The PDK used here is IHP SG13G2 with a modified .lib file: the timing, capacitance and power values were changed, while the .lef, .gds and wire RC files are unchanged. All results below are for the modified .lib, and differ from what the original PDK gives.

`src/rtl/mem_arbiter.sv`:
```
// rtl/mem_arbiter.sv - two-port (fetch/data) single-memory arbiter, ARB_ROUND_ROBIN_EN selects round-robin ties
module mem_arbiter (
    input  logic        clk,
    input  logic        reset,
    input  logic        f_req,
    input  logic [15:0] f_addr,
    output logic        f_gnt,
    output logic        f_done,
    output logic [15:0] f_rdata,
    input  logic        d_req,
    input  logic        d_we,
    input  logic [15:0] d_addr,
    input  logic [15:0] d_wdata,
    output logic        d_gnt,
    output logic        d_done,
    output logic [15:0] d_rdata,
    output logic        mem_en,
    output logic        mem_we,
    output logic [15:0] mem_addr,
    output logic [15:0] mem_wdata,
    input  logic [15:0] mem_rdata,
    output logic        busy
);

    localparam logic [1:0] ST_IDLE   = 2'd0;
    localparam logic [1:0] ST_ACCESS = 2'd1;
    localparam logic [1:0] ST_DONE   = 2'd2;

    logic [1:0]  state;
    logic        owner_data;
    logic        lat_we;
    logic [15:0] lat_addr;
    logic [15:0] lat_wdata;
    logic [15:0] f_rdata_q;
    logic [15:0] d_rdata_q;

    logic f_elig;
    logic d_elig;
    logic can_grant;
    logic grant;
    logic pick_data;
    logic in_done;
    logic read_done;

    assign in_done   = (state == ST_DONE);
    assign read_done = in_done && !lat_we;

    // The port just being completed cannot win again in its own DONE cycle.
    assign f_elig    = f_req && !(in_done && !owner_data);
    assign d_elig    = d_req && !(in_done && owner_data);
    assign can_grant = (state == ST_IDLE) || in_done;
    assign grant     = can_grant && (f_elig || d_elig);

`ifdef ARB_ROUND_ROBIN_EN
    logic last_data;

    always_ff @(posedge clk) begin
        if (reset) begin
            last_data <= 1'b0;
        end else if (grant) begin
            last_data <= pick_data;
        end
    end

    assign pick_data = (f_elig && d_elig) ? !last_data : d_elig;
`else
    assign pick_data = d_elig;
`endif

    always_ff @(posedge clk) begin
        if (reset) begin
            state      <= ST_IDLE;
            owner_data <= 1'b0;
            lat_we     <= 1'b0;
            lat_addr   <= 16'h0000;
            lat_wdata  <= 16'h0000;
            f_rdata_q  <= 16'h0000;
            d_rdata_q  <= 16'h0000;
        end else begin
            if (read_done) begin
                if (owner_data) begin
                    d_rdata_q <= mem_rdata;
                end else begin
                    f_rdata_q <= mem_rdata;
                end
            end
            case (state)
                ST_IDLE, ST_DONE: begin
                    if (grant) begin
                        state      <= ST_ACCESS;
                        owner_data <= pick_data;
                        lat_we     <= pick_data ? d_we : 1'b0;
                        lat_addr   <= pick_data ? d_addr : f_addr;
                        if (pick_data) begin
                            lat_wdata <= d_wdata;
                        end
                    end else begin
                        state <= ST_IDLE;
                    end
                end
                ST_ACCESS: state <= ST_DONE;
                default:   state <= ST_IDLE;
            endcase
        end
    end

    assign busy      = (state != ST_IDLE);
    assign f_gnt     = busy && !owner_data;
    assign d_gnt     = busy && owner_data;
    assign mem_en    = (state == ST_ACCESS);
    assign mem_we    = mem_en && lat_we;
    assign mem_addr  = lat_addr;
    assign mem_wdata = lat_wdata;
    assign f_done    = in_done && !owner_data;
    assign d_done    = in_done && owner_data;

    // Read data is forwarded in the DONE cycle itself and held afterwards.
    assign f_rdata = (read_done && !owner_data) ? mem_rdata : f_rdata_q;
    assign d_rdata = (read_done && owner_data) ? mem_rdata : d_rdata_q;

endmodule

```
`config.mk`:
```
export PLATFORM = ihp-sg13g2
export DESIGN_NAME = mem_arbiter
export DESIGN_NICKNAME = d
export VERILOG_FILES = /design/src/rtl/mem_arbiter.sv
export SDC_FILE = /design/constraint.sdc
export NUM_CORES = 1
export LEC_CHECK = 0
export ABC_AREA = 1
export BUFFER_PORTS_ARGS = -buffer_cell sg13g2_buf_2
export CAP_MARGIN = 10
export CORE_MARGIN = 20
export CORE_UTILIZATION = 40
export DETAILED_ROUTE_END_ITERATION = 6
export LIB_FILES = /design/modified/sg13g2_stdcell_typ_1p20V_25C.lib
export PLACE_DENSITY = 0.69
export SETUP_SLACK_MARGIN = 0.2
export SLEW_MARGIN = 20
export SYNTH_ARGS = -nofsm -noshare
export SYNTH_HDL_FRONTEND = slang
export SYNTH_SLANG_ARGS = --single-unit
```
`constraint.sdc`:
```
create_clock -name clk -period 0.8 [get_ports clk]
set_input_delay 0.08 -clock clk [delete_from_list [all_inputs] [get_ports clk]]
set_output_delay 0.08 -clock clk [all_outputs]
set_load 0.1 [all_outputs]
```
`ihp-sg13g2_excerpts/config.mk`:
```
# Some lines of ihp-sg13g2/config.mk
# The design's config.mk overrides what is set with ?=.
export DONT_USE_CELLS += \
sg13g2_lgcp_1 \
sg13g2_sighold \
sg13g2_slgcp_1 \
sg13g2_dfrbp_2
export MIN_ROUTING_LAYER    ?= Metal2
export MAX_ROUTING_LAYER    ?= Metal5
```
`ihp-sg13g2_excerpts/tech.lef`:
```
# Some lines of ihp-sg13g2/lef/sg13g2_tech.lef
LAYER Metal2
  TYPE ROUTING ;
  DIRECTION VERTICAL ;
  PITCH 0.48 ;
  WIDTH 0.20 ;
END Metal2
LAYER Metal3
  TYPE ROUTING ;
  DIRECTION HORIZONTAL ;
  PITCH 0.42 ;
  WIDTH 0.20 ;
END Metal3
LAYER Metal4
  TYPE ROUTING ;
  DIRECTION VERTICAL ;
  PITCH 0.48 ;
  WIDTH 0.20 ;
END Metal4
LAYER Metal5
  TYPE ROUTING ;
  DIRECTION HORIZONTAL ;
  PITCH 0.42 ;
  WIDTH 0.20 ;
END Metal5
# Some lines of ihp-sg13g2/lef/sg13g2_stdcell.lef
SITE CoreSite
  CLASS CORE ;
  SIZE 0.48 BY 3.78 ;
END CoreSite
```
`ihp-sg13g2_excerpts/setRC.tcl`:
```
# Some lines of ihp-sg13g2/setRC.tcl
# kohm/um and pF/um, for estimates until the routed wires are extracted.
set_layer_rc -layer Metal2 -resistance 2.53519E-03 -capacitance 1.69121E-04
set_layer_rc -layer Metal3 -resistance 1.54329E-03 -capacitance 1.82832E-04
set_layer_rc -layer Metal4 -resistance 6.31424E-04 -capacitance 1.66454E-04
set_layer_rc -layer Metal5 -resistance 6.84051E-04 -capacitance 8.57431E-05
set_wire_rc -signal -resistance 2.07259E-03 -capacitance 1.73072E-04
set_wire_rc -clock -resistance 2.48603E-03 -capacitance 1.44812E-04
```
`ihp-sg13g2_excerpts/modified/cells.lib`:
```
/* modified .lib (not the original values) */
/* Excerpt of the modified library that the flow read. Cells: for some kinds of gate, the type with
   the most total area after synthesis of the first run. Some cells of the worst setup path after
   synthesis of the first run are included. Some of that path's arcs have their delay table, with
   only the index points near the path's slews and loads. The other tables are samples, cut to their
   first index points. Other cells, attributes and tables are omitted. */
/* /design/modified/sg13g2_stdcell_typ_1p20V_25C.lib (modified) */
library (sg13g2_stdcell_typ_1p20V_25C) {
  delay_model : table_lookup;
  capacitive_load_unit (1,pf);
  leakage_power_unit : "1pW";
  time_unit : "1ns";
  voltage_unit : "1V";
  nom_voltage : 1.2;
  power_lut_template (POWER_7x7ds1) {
    variable_1 : input_transition_time;
    variable_2 : total_output_net_capacitance;
  }
  lu_table_template (TIMING_DELAY_7x7ds1) {
    variable_1 : input_net_transition;
    variable_2 : total_output_net_capacitance;
  }
  power_lut_template (passive_POWER_7x1ds1) {
    variable_1 : input_transition_time;
  }
  cell (sg13g2_a21oi_1) {
    area : 9.072;
    cell_leakage_power : 199.19;
    pin (Y) {
      direction : "output";
      function : "!((A1*A2)+B1)";
      timing () {
        related_pin : "A1";
        timing_sense : negative_unate;
        timing_type : combinational;
        cell_rise (TIMING_DELAY_7x7ds1) {
          index_1 ("0.0186, 0.0966, 0.174");
          index_2 ("0.001, 0.0234");
          values ( \
            "0.0351826, 0.134027", \
            "0.0544859, 0.158371", \
            "0.0650524, 0.178839" \
          );
        }
      }
    }
    pin (A1) {
      direction : "input";
      capacitance : 0.00337559;
    }
    pin (A2) {
      direction : "input";
      capacitance : 0.00341543;
    }
    pin (B1) {
      direction : "input";
      capacitance : 0.00322368;
    }
  }
  cell (sg13g2_buf_2) {
    area : 9.072;
    cell_leakage_power : 234.193;
    pin (X) {
      direction : "output";
      function : "A";
    }
    pin (A) {
      direction : "input";
      capacitance : 0.00285499;
    }
  }
  cell (sg13g2_buf_4) {
    area : 14.5152;
    pin (X) {
      direction : "output";
      function : "A";
      timing () {
        related_pin : "A";
        timing_sense : positive_unate;
        timing_type : combinational;
        cell_rise (TIMING_DELAY_7x7ds1) {
          index_1 ("0.0186, 0.0966");
          index_2 ("0.001, 0.0936");
          values ( \
            "0.0573988, 0.118642", \
            "0.0911752, 0.153377" \
          );
        }
      }
    }
    pin (A) {
      direction : "input";
      capacitance : 0.00403534;
    }
  }
  cell (sg13g2_dfrbpq_1) {
    area : 48.9888;
    cell_leakage_power : 770.879;
    pin (Q) {
      direction : "output";
      function : "IQ";
      timing () {
        related_pin : "CLK";
        timing_sense : non_unate;
        timing_type : rising_edge;
        cell_rise (TIMING_DELAY_7x7ds1) {
          index_1 ("0.0186, 0.0966");
          index_2 ("0.001, 0.0234");
          values ( \
            "0.178196, 0.252574", \
            "0.221027, 0.29606" \
          );
        }
      }
    }
    pin (CLK) {
      direction : "input";
      capacitance : 0.00373907;
      internal_power () {
        rise_power (passive_POWER_7x1ds1) {
          index_1 ("0.0186, 0.0966, 0.174");
          values ( \
            "0.00773276, 0.00746235, 0.00748083" \
          );
        }
      }
    }
    pin (D) {
      direction : "input";
      capacitance : 0.00191649;
    }
    pin (RESET_B) {
      direction : "input";
      capacitance : 0.00686699;
    }
    ff (IQ,IQN) {
      clear : "RESET_B'";
      clocked_on : "CLK";
      next_state : "D";
    }
  }
  cell (sg13g2_inv_1) {
    area : 5.4432;
    cell_leakage_power : 68.6735;
    pin (Y) {
      direction : "output";
      function : "!(A)";
      internal_power () {
        related_pin : "A";
        rise_power (POWER_7x7ds1) {
          index_1 ("0.0186, 0.0966, 0.174");
          index_2 ("0.001, 0.0234");
          values ( \
            "0.001488, 0.00191348", \
            "0.00148756, 0.00167663", \
            "0.00166737, 0.00162205" \
          );
        }
      }
    }
    pin (A) {
      direction : "input";
      capacitance : 0.00289612;
    }
  }
  cell (sg13g2_inv_4) {
    area : 10.8864;
    pin (Y) {
      direction : "output";
      function : "!(A)";
      timing () {
        related_pin : "A";
        timing_sense : negative_unate;
        timing_type : combinational;
        cell_rise (TIMING_DELAY_7x7ds1) {
          index_1 ("0.0186, 0.0966, 0.174, 0.3294");
          index_2 ("0.001, 0.0936");
          values ( \
            "0.0147048, 0.0742804", \
            "0.0273381, 0.111605", \
            "0.0334144, 0.141099", \
            "0.04044, 0.18673" \
          );
        }
      }
    }
    pin (A) {
      direction : "input";
      capacitance : 0.0113333;
    }
  }
  cell (sg13g2_nand2_2) {
    area : 10.8864;
    cell_leakage_power : 210.379;
    pin (Y) {
      direction : "output";
      function : "!(A*B)";
      timing () {
        related_pin : "A";
        timing_sense : negative_unate;
        timing_type : combinational;
        cell_fall (TIMING_DELAY_7x7ds1) {
          index_1 ("0.174, 0.3294, 0.6408");
          index_2 ("0.001, 0.0468");
          values ( \
            "0.061064, 0.207901", \
            "0.0770989, 0.265041", \
            "0.100334, 0.350198" \
          );
        }
      }
    }
    pin (A) {
      direction : "input";
      capacitance : 0.00710136;
    }
    pin (B) {
      direction : "input";
      capacitance : 0.00725568;
    }
  }
  cell (sg13g2_nor2_1) {
    area : 7.2576;
    cell_leakage_power : 151.75;
    pin (Y) {
      direction : "output";
      function : "!(A+B)";
      timing () {
        related_pin : "B";
        timing_sense : negative_unate;
        timing_type : combinational;
        cell_rise (TIMING_DELAY_7x7ds1) {
          index_1 ("0.0186, 0.0966, 0.174");
          index_2 ("0.001, 0.0234, 0.039, 0.0648, 0.108");
          values ( \
            "0.0219751, 0.104088, 0.159946, 0.251833, 0.405752", \
            "0.0361573, 0.125977, 0.181896, 0.274138, 0.428315", \
            "0.043818, 0.146598, 0.203316, 0.295514, 0.449651" \
          );
        }
        cell_fall (TIMING_DELAY_7x7ds1) {
          index_1 ("0.0186, 0.0966");
          index_2 ("0.001, 0.0234, 0.039");
          values ( \
            "0.013602, 0.0457192, 0.0670908", \
            "0.0267818, 0.0742642, 0.0974584" \
          );
        }
      }
      internal_power () {
        related_pin : "B";
        rise_power (POWER_7x7ds1) {
          index_1 ("0.0186, 0.0966, 0.174");
          index_2 ("0.001, 0.0234");
          values ( \
            "0.00201821, 0.00239569", \
            "0.00194284, 0.00216684", \
            "0.00208206, 0.00214686" \
          );
        }
      }
    }
    pin (A) {
      direction : "input";
      capacitance : 0.00285824;
    }
    pin (B) {
      direction : "input";
      capacitance : 0.00274392;
    }
  }
  cell (sg13g2_tiehi) {
    area : 7.2576;
    cell_leakage_power : 80.7119;
    pin (L_HI) {
      direction : "output";
      function : "1";
    }
  }
}
```
# results with the modified .lib
# Word level (Yosys, flattened, before mapping)
# Index checks and enable logic that the tools add are counted.
# word_totals
ff_bits,68
output_inout_bits,71
wordCells,40
# op_classes
eq_ne,2
muxes,6
bitwise_logic,1
reduce_logical,24
# ops
op,n
$mux W16,3
$logic_and A1 B1 Y1,11
$reduce_and A2 Y1,3
$logic_not A1 Y1,4
$pmux W2 S2,1
$reduce_and A3 Y1,1
$eq A2 B1 Y1 const B,1
$eq A2 B2 Y1 const B,1
$logic_not A2 Y1,1
$logic_or A1 B1 Y1,2
$mux W1,2
$reduce_bool A2 Y1,1
$reduce_or A2 Y1,1
$not A1 Y1,1

# Depth between registers and ports, before layout
# Gate-level depths: netlist of the first run.
# depth
depth_word,8
depth_mapped,11
mapped_depth_nobuf,9

# Least setup slack after synthesis of the first run
# No wires, ideal clock.
# synth_timing
kind,reg-to-output
from,register state[1]
to,output f_rdata[0]
arrival_time_ns,1.263
path_slack_ns,-0.543
stages_incl_launch_ff,10
n_path_buf,1
cell_sequence,dfrbpq_1 > inv_2 > nor2_1 > inv_1 > nor2_2 > nand2_2 > inv_4 > buf_4 > nor2_1 > nor2_1
# synth_between
elab_chain_cells,4
# synth_lines
element,line_no,rtl
from (decl),29,logic [1:0] state;
from (signal assigned),72,state <= ST_IDLE;
from (signal assigned),90,state <= ST_ACCESS;
from (signal assigned),98,state <= ST_IDLE;
$eq A2 B2 Y1,45,assign in_done = (state == ST_DONE);
$logic_and A1 B1 Y1,46,assign read_done = in_done && !lat_we;
$logic_and A1 B1 Y1,118,assign f_rdata = (read_done && !owner_data) ? mem_rdata : f_rdata_q;
$mux W16,118,
to (decl),9,"output logic [15:0] f_rdata,"
# Every way passes these cells.

# Worst setup path after layout of the first run
# layout_timing
from,register state[1]
to,output f_rdata[15]
# The elaborated chain is that of the path after synthesis.

# Cells and area after synthesis of the first run, for the excerpt's cell types
# synth_cells_by_type
lib_cell,n,area_um2
dfrbpq_1,68,3331.2
nor2_1,185,1342.7
inv_1,39,212.3
buf_2,8,72.6
buf_4,3,43.5
inv_4,2,21.8
nand2_2,2,21.8
a21oi_1,1,9.1
tiehi,1,7.3
other types (8),137,1271.9
all cells,446,6334.1

# Slew, load and delay along the worst setup path after synthesis of the first run
# No wires, ideal clock.
# synth_path_start
kind,reg-to-output
launch_clock_arrival_ns,0.0000
# synth_path_arcs
lib_cell,arc,edge_in_out,input_slew_ns,load_pF,cell_delay_ns,out_arrival_ns
dfrbpq_1,CLK -> Q,rise -> rise,0.0000,0.0171,0.2212,0.2212
inv_2,A -> Y,rise -> fall,0.0898,0.0078,0.0393,0.2605
nor2_1,B -> Y,fall -> rise,0.0266,0.0030,0.0306,0.2911
inv_1,A -> Y,rise -> fall,0.0311,0.0051,0.0294,0.3206
nor2_2,B -> Y,fall -> rise,0.0217,0.1100,0.2182,0.5387
nand2_2,A -> Y,rise -> fall,0.2872,0.0300,0.1846,0.7234
inv_4,A -> Y,fall -> rise,0.1448,0.0211,0.0526,0.7759
buf_4,A -> X,rise -> rise,0.0434,0.0281,0.0862,0.8621
nor2_1,B -> Y,rise -> fall,0.0370,0.0053,0.0236,0.8857
nor2_1,B -> Y,fall -> rise,0.0180,0.1000,0.3771,1.2628
# synth_path_end
arrival_time_ns,1.2628
required_ns,0.7200
path_slack_ns,-0.5428

# results with the modified .lib
==> qor.yml, run 1 <==
routing:
  drt_wl_total_um: 21700
  vias: 4138
  wl_per_cell_um: 27.5
  firstDrtPassIters: 5
  metal4WireLength_um: 1260
  wl_metal3_um: 7460
  post_drt_via_cell_ratio: 5.25
  drc: 0
  first_iter_violations: 261
  antenna_left: 0
  metal2Wirelength_um: 13000
sta:
  holdWs_ns: -0.0430
  clock_skew_ns: 0.00664
  setup_tns_ns: -19.93
  rsz0062_at_grt: "yes"
  timing.final.crit_share: 1.40
  setup_violations: 88
  tightest_slew_ns: 0.176
  hold_viol: 32
  fmax_mhz: 890
  finalCriticalPeriod_ns: 1.12
  drv_fanout: 1
  fin_ws_ns: -0.324
  slew_violations: 0
  maxSlewHeadroom: 0.930
synthesis:
  synth_most_common_cell: "nor2_1"
  synth.distinct_cells: 17
  yosys.area.top_type: "dfrbpq_1"
  synthCells: 446
  ys_ff_latch: 68
  synthTopCellsByArea: "dfrbpq_1, nor2_1, nor3_1"
  seq_area_frac_synth: 0.526
  avgSynthCellArea_um2: 14.2
  syn-cell-area_um2: 6330
  netlist_top_cells_count: "nor2_1, nor3_1, dfrbpq_1"
  ys.flop_type: "dfrbpq_1"
  netlist.area_leader.share: 0.526
  yosysWarningCount: 1
cts:
  cts.sinks: 68
  cts-htree-levels: 4
  cts_tree: "built"
  cts_max_path_buffers: 2
  cts_buffers: 17
  clk_latency_ns: 0.28
  cts-root-buf: "buf_4"
  path_clk_slew_ns: 0.03
die:
  dieArea_um2: 27500
  dieWidth_um: 166
  num_rows: 32
  nWellTaps: 0
  initial_core_util: 0.418
  core_um2: 15200
  num_io_pins: 140
  die_h_um: 166
global_route:
  grt_pass1_wl_um: 28700
  grt_pass1_vias: 3969
  antenna_found_initial: 0
  track_usage: 0.0930
  grt-ovfl-total: 0
  grt_max_degree: 17
critical_path:
  r2r_start: "owner_data"
  cp-start-kind: "flop"
  crit_type: "flop to primary output"
  worstPathArrival_ns: 1.04
  worstSetupEndpointType: "primary output"
  crit_start: "state[1]"
  cp.required_ns: 0.72
  cp_max_fo: 4
status:
  status: "finished, violations left"
  violations: "negative hold slack, max-fanout violations, negative setup slack"
worst_hold_path:
  hold_class: "input pin to flop"
  min-delay-start: "mem_rdata[4]"
power_and_ir_drop:
  vdd_drop_max_v: 0.0138
  p_leak_nw: 450
  power_mw: 9.12
  p_per_area_nw_per_um2: 693
finish:
  synthToLayoutAreaGrowth_pct: 108
  fin_util: 0.869
  stdcell_count: 788
  nets: 847
  antennaDiodeCount: 0
  final_area_um2: 13200
  drive_above_1_share: 0.623
placed_design:
  place_ws_ns: -0.0712
  gp_congestion: 0.567
  dp_hpwl_um: 13600
  io_buffers: 139
  place_area_um2: 10200
  dp.cells: 691
job:
  max-cap-violations: 0
==> routing by layer <==
metal   part of all wire  up-vias  track usage
Metal1                 -     2046            -
Metal2              0.60     1932        0.261
Metal3              0.34      158        0.122
Metal4             0.058        2      0.00747
Metal5           0.00028        -            0
==> cell families (layout without fill, tap and decap cells) <==
kind of cell	Yosys count	after routing	synth area share
AOI/OAI and AO/OA	1	1	0.00143
DFF	68	68	0.526
other	1	68	0.00115
buffers and inverters	66	341	0.0765
and+or+nand+nor	310	310	0.395
==> repair_timing <==
item / 4_1_cts / 5_1_grt
gates resized for setup: 182 / 114
pin swaps: 41 / 47
endpoints found under the hold margin: 48 / 33
hold buffers: 17 / 1
endpoints found under the setup margin: 138 / 139
setup buffers: 28 / 22
==> sequential cells by signal, summed over array words and instances, names as in the netlist <==
register / flops
lat_we: 1
owner_data: 1
mem_addr: 16
mem_wdata: 16
state: 2
f_rdata_q: 16
d_rdata_q: 16
==> power by group <==
group / internal (mW) / switching [mW]
clock network: 1.53 / 1.22
registers: 3.43 / 0.100
logic: 1.07 / 1.76
total: 6.04 / 3.08
==> path summary, 6_finish.rpt <==
kind | end | slack [ns] | cells past startpoint
max | f_rdata[15] | -0.32 | 10
min | d_rdata_q[4] | -0.04 | 3
max reg2reg | mem_addr[4] | -0.30 | 13
min reg2reg | f_rdata_q[10] | 0.29 | 2
==> worst max-delay path: stages (launching register included) <==
cell      delay [ns]
dfrbpq_2        0.21
inv_2           0.04
nor2_2          0.03
inv_2           0.02
nor2_2          0.05
nand2_2         0.09
inv_4           0.06
buf_8           0.07
nor2_2          0.03
nor2_2          0.07
buf_16          0.08
==> cell usage in the layout (no fill, tap or decap), drive strengths merged <==
| cell type | count |
|---|---|
| nand2 | 2 |
| nor2b | 36 |
| buf | 279 |
| a21oi | 1 |
| tiehi | 68 |
| dlygate4sd3 | 18 |
| dfrbpq | 68 |
| nor2 | 187 |
| nor3 | 85 |
| inv | 44 |
==> area by class of cell <==
| cell class | count | area [um2] |
|---|---|---|
| Clock buffer | 29 | 566 |
| Fill cell | 430 | 1990 |
| Inverter | 44 | 312 |
| Multi-Input combinational cell | 311 | 3570 |
| Sequential cell | 68 | 3390 |
| Tie cell | 68 | 494 |
| Timing Repair Buffer | 268 | 4830 |
(Power assumes the default switching activity.)
==> run 2, diff against run 1 <==
--- a/config.mk
+++ b/config.mk
@@ -8,11 +8,13 @@
 export ABC_AREA = 1
 export BUFFER_PORTS_ARGS = -buffer_cell sg13g2_buf_2
 export CAP_MARGIN = 10
+export CELL_PAD_IN_SITES_DETAIL_PLACEMENT = 1
+export CELL_PAD_IN_SITES_GLOBAL_PLACEMENT = 2
 export CORE_MARGIN = 20
-export CORE_UTILIZATION = 40
+export CORE_UTILIZATION = 27
 export DETAILED_ROUTE_END_ITERATION = 6
 export LIB_FILES = /design/modified/sg13g2_stdcell_typ_1p20V_25C.lib
-export PLACE_DENSITY = 0.69
+export PLACE_DENSITY_LB_ADDON = 0.1
 export SETUP_SLACK_MARGIN = 0.2
 export SLEW_MARGIN = 20
 export SYNTH_ARGS = -nofsm -noshare
# results with the modified .lib
==> qor.yml, run 2 (synthesized netlist as in run 1, its figures left out) <==
die:
  nWellTaps: 0
  num_rows: 39
  core_um2: 22500
  num_io_pins: 140
  initial_core_util: 0.281
  die_h_um: 193
  dieWidth_um: 193
  dieArea_um2: 37300
cts:
  path_clk_slew_ns: 0.02
  cts-htree-levels: 4
  cts_buffers: 17
  cts.sinks: 68
  clk_latency_ns: 0.24
  cts_tree: "built"
  hold_buffers: 17
  cts-root-buf: "buf_8"
  cts_max_path_buffers: 2
power_and_ir_drop:
  vdd_drop_max_v: 0.0954
  p_per_area_nw_per_um2: 777
  power_mw: 10.5
  p_leak_nw: 926
sta:
  setup_tns_ns: -15.39
  maxSlewHeadroom: 0.929
  slew_violations: 0
  setup_violations: 84
  rsz0062_at_grt: "yes"
  timing.final.crit_share: 1.32
  drv_fanout: 1
  fin_ws_ns: -0.258
  holdWs_ns: -0.00253
  clock_skew_ns: 0.00329
  finalCriticalPeriod_ns: 1.06
  fmax_mhz: 945
  hold_viol: 3
  tightest_slew_ns: 0.179
critical_path:
  cp-start-kind: "flop"
  r2r_start: "owner_data"
  critPathTopFamily: "simple AND/OR/NAND/NOR gates"
  worstPathArrival_ns: 0.98
  crit_type: "flop to primary output"
  cp_max_fo: 6
  cpMostUsedCell: "nor2_2"
  worst-path-buf-inv: 4
  max_stage_delay_ns: 0.21
  ff2ff_setup_slack_ns: -0.22
  crit_chain: "inv_2 > nor2_2 > inv_2 > nor2_2 > nand2_2 > buf_2 > nor2_1 > nor2_2 > buf_16"
  worstSetupEndpointType: "primary output"
  crit_start: "state[1]"
  cp.required_ns: 0.72
  slowest_stage: "dfrbpq_2"
routing:
  wl_per_cell_um: 24.9
  first_iter_violations: 120
  drc: 0
  firstDrtPassIters: 4
  drt_wl_total_um: 20000
  post_drt_via_cell_ratio: 4.48
  antenna_left: 0
  vias: 3599
job:
  max-cap-violations: 0
finish:
  final_common_cell: "nor2_2"
  final_cell_mix: "nor2_2, buf_2, buf_1, tiehi, buf_8"
  drive_above_1_share: 0.592
  antennaDiodeCount: 0
  stdcell_count: 803
  synthToLayoutAreaGrowth_pct: 113
  final_area_um2: 13500
  num-fill-cells: 1380
  fin_util: 0.600
  nets: 859
status:
  violations: "negative hold slack, max-fanout violations, negative setup slack"
  status: "finished, violations left"
worst_hold_path:
  min-delay-start: "mem_rdata[5]"
  hold_class: "input pin to flop"
global_route:
  grt_pass1_vias: 4173
  grt-ovfl-total: 0
  track_usage: 0.0727
  grt_pass1_wl_um: 30000
  grt_max_degree: 17
  antenna_found_initial: 0
placed_design:
  place_ws_ns: -0.0704
  dp_hpwl_um: 14300
  place_area_um2: 10200
  io_buffers: 139
  gp_congestion: 0.571
  dp.cells: 691
run 2: final cells by class:
| cell class | count | area [um2] | area share |
|---|---|---|---|
| multi-input cells | 311 | 3440 | 0.255 |
| tie cells | 68 | 494 | 0.0366 |
| repair buffers | 280 | 4930 | 0.365 |
| flip-flops and latches | 68 | 3390 | 0.252 |
| inverters | 44 | 299 | 0.0222 |
| clock buffers | 32 | 945 | 0.0700 |
run 2: worst reg2reg max path: cells and delay by family, from the launching register on:
family | cells | stage delay (ns)
flip-flops | 1 | 0.21
AND/OR/NAND/NOR | 4 | 0.20
buffers and inverters | 9 | 0.46
run 2: metal layers:
metal / wire length (um) / track usage / up-vias
Metal4: 17 / 0 / 0
Metal5: 0 / 0 / -
Metal2: 11900 / 0.188 / 1525
Metal1: - / - / 2068
Metal3: 8090 / 0.111 / 6
run 2: worst paths after layout:
kind | cells after the start | to
hold / removal | 3 | f_rdata_q[5]
hold reg to reg | 2 | f_rdata_q[9]
setup / recovery | 9 | f_rdata[13]
setup reg to reg | 13 | d_rdata_q[9]
run 2: repair_timing:
item,CTS,global route
cloned,0,0
hold endpoints to repair,30,17
setup endpoints to repair,138,139
setup buffers,41,22
gates resized for setup,199,70
pin swaps,53,29
run 2: report_power, final:
part           switching (mW)  internal, mW  total [mW]
registers              0.0948          3.44        3.53
clock network            1.49          2.67        4.16
logic                    1.70          1.10        2.79
total                    3.29          7.20        10.5
==> run 3, diff against run 2 <==
--- a/config.mk
+++ b/config.mk
@@ -5,13 +5,12 @@
 export SDC_FILE = /design/constraint.sdc
 export NUM_CORES = 1
 export LEC_CHECK = 0
-export ABC_AREA = 1
 export BUFFER_PORTS_ARGS = -buffer_cell sg13g2_buf_2
 export CAP_MARGIN = 10
 export CELL_PAD_IN_SITES_DETAIL_PLACEMENT = 1
 export CELL_PAD_IN_SITES_GLOBAL_PLACEMENT = 2
 export CORE_MARGIN = 20
-export CORE_UTILIZATION = 27
+export CORE_UTILIZATION = 29
 export DETAILED_ROUTE_END_ITERATION = 6
 export LIB_FILES = /design/modified/sg13g2_stdcell_typ_1p20V_25C.lib
 export PLACE_DENSITY_LB_ADDON = 0.1
# results with the modified .lib
==> qor.yml, run 3 <==
synthesis:
  synth.distinct_cells: 23
  synthTopCellsByArea: "dfrbpq_1, mux2_1, a21oi_1"
  netlist.area_leader.share: 0.552
  synth_most_common_cell: "dfrbpq_1"
  ys_ff_latch: 68
  yosysWarningCount: 1
  avgSynthCellArea_um2: 18.0
  syn-cell-area_um2: 6040
  ys.flop_type: "dfrbpq_1"
  seq_area_frac_synth: 0.552
  synthCells: 336
  yosys.area.top_type: "dfrbpq_1"
  netlist_top_cells_count: "dfrbpq_1, a21oi_1, nand2_1"
finish:
  final_common_cell: "buf_1"
  final_cell_mix: "buf_1, buf_2, tiehi, buf_8, buf_16"
  fin_util: 0.637
  nets: 764
  synthToLayoutAreaGrowth_pct: 112
  drive_above_1_share: 0.530
  seqCellArea_um2: 3390
  num-fill-cells: 1200
  multi_input_comb_area_um2: 2850
  antennaDiodeCount: 0
global_route:
  grt-ovfl-total: 0
  grt_max_degree: 17
  track_usage: 0.0725
  antenna_found_initial: 0
  grt_pass1_wl_um: 27300
  grt_pass1_vias: 3736
die:
  dieWidth_um: 184
  dieArea_um2: 34000
  die_h_um: 184
  core_um2: 20100
  num_rows: 37
  num_io_pins: 140
  initial_core_util: 0.300
  nWellTaps: 0
routing:
  wl_per_cell_um: 27.5
  firstDrtPassIters: 4
  vias: 3380
  first_iter_violations: 112
  post_drt_via_cell_ratio: 4.77
  drt_wl_total_um: 19500
  antenna_left: 0
  drc: 0
critical_path:
  cp_max_fo: 8
  worstPathArrival_ns: 1.09
  cp.required_ns: 0.72
  r2r_start: "state[0]"
  cp-start-kind: "flop"
  reg2reg_to: "d_rdata_q[5]"
  worstRegToRegCells: 7
  crit_type: "flop to primary output"
  crit_start: "state[0]"
  worstSetupEndpointType: "primary output"
  ff2ff_setup_slack_ns: -0.25
cts:
  cts-htree-levels: 4
  cts-root-buf: "buf_8"
  cts_max_path_buffers: 2
  cts_buffers: 17
  cts.sinks: 68
  cts_tree: "built"
  clk_latency_ns: 0.24
  path_clk_slew_ns: 0.02
sta:
  drv_fanout: 1
  clock_skew_ns: 0.00599
  fmax_mhz: 857
  setup_violations: 105
  timing.final.crit_share: 1.46
  rsz0062_at_grt: "yes"
  fin_ws_ns: -0.366
  hold_viol: 0
  finalCriticalPeriod_ns: 1.17
  maxSlewHeadroom: 0.918
  tightest_slew_ns: 0.206
  slew_violations: 0
placed_design:
  io_buffers: 139
  gp_congestion: 0.535
  dp_hpwl_um: 13600
worst_hold_path:
  hold_class: "input pin to flop"
  whs_endpoint: "mem_wdata[4]"
  hold_depth: 3
  min-delay-start: "d_wdata[4]"
power_and_ir_drop:
  power_mw: 10.1
  p_leak_nw: 764
  vdd_drop_max_v: 0.0116
  p_per_area_nw_per_um2: 785
status:
  violations: "max-fanout violations, negative setup slack"
  status: "finished, violations left"
job:
  max-cap-violations: 0
## run 3: cell types whose count changed in the layout (fill, tap and decap cells not counted), moves of 22 or more
cell | before | now
nor3_2 | 53 | 9
buf_1 | 74 | 96
nor3_1 | 32 | 10
mux2_2 | 0 | 32
a21oi_1 | 0 | 37
nand2_2 | 2 | 33
nor2_2 | 140 | 2
nor2_1 | 47 | 0
## run 3: routing by layer
metal	GRT usage	vias up	wire length, um
Metal3	0.111	14	7730
Metal2	0.188	1503	11700
Metal1	-	1863	-
Metal4	0	0	61
Metal5	0	-	0
## run 3: report_power, final
part	internal [mW]	switching (mW)	total [mW]
Combinational	0.979	1.41	2.39
Clock	2.67	1.51	4.18
Sequential	3.41	0.0841	3.49
Total	7.06	3.01	10.1
## run 3: timing repair
item / 4_1_cts / 5_1_grt
hold buffers: 13 / 3
endpoints found under the setup margin: 139 / 139
endpoints found under the hold margin: 13 / 3
setup buffers: 50 / 36
pin swaps: 9 / 57
gates resized for setup: 115 / 108
## run 3: metrics by stage
step                      setup TNS (ns)  hold WS [ns]  cells  area, um2  setup slack [ns]
after detailed placement          -13.86         0.239    574       9600            -0.197
after global placement            -11.42         0.234    574       9600            -0.144
final                             -24.36        0.0203    708      12800            -0.366
after CTS                         -22.77      0.000952    669      11800            -0.387
after floorplan                   -19.75         0.182    403       6670            -0.362
after global routing              -29.12        0.0150    708      12800            -0.431
## run 3: how the worst max path moves through the flow
stage              endpoint  slack [ns]
3_5_place_dp   mem_addr[11]       -0.20
4_1_cts          d_rdata[3]       -0.39
6_report         d_rdata[5]       -0.37
2_1_floorplan  d_rdata_q[0]       -0.36
5_1_grt          d_rdata[2]       -0.43
3_3_place_gp   f_rdata_q[6]       -0.14
## run 3: cells by family (layout without fill, tap and decap cells)
| logic type | Yosys count | in the layout | share of synthesized area |
|---|---|---|---|
| other | 1 | 68 | 0.00120 |
| flip-flops | 68 | 68 | 0.552 |
| AND/OR/NAND/NOR | 131 | 131 | 0.204 |
| multiplexers | 32 | 32 | 0.0961 |
| buffers and inverters | 48 | 353 | 0.0625 |
| AO/OA/AOI/OAI | 56 | 56 | 0.0847 |
## run 3: area by class of cell
| type | count | share of cell area |
|---|---|---|
| inverters | 20 | 0.0100 |
| flip-flops and latches | 68 | 0.264 |
| tie cells | 68 | 0.0385 |
| clock buffers | 32 | 0.0737 |
| repair buffers | 301 | 0.391 |
| multi-input cells | 219 | 0.222 |
## run 3: worst max-delay path, cell delays in order (launching register included)
cell and delay, ns:
dfrbpq_2 0.21, nand3b_1 0.15, nor2_2 0.08, buf_8 0.08
mux2_2 0.23, buf_16 0.09
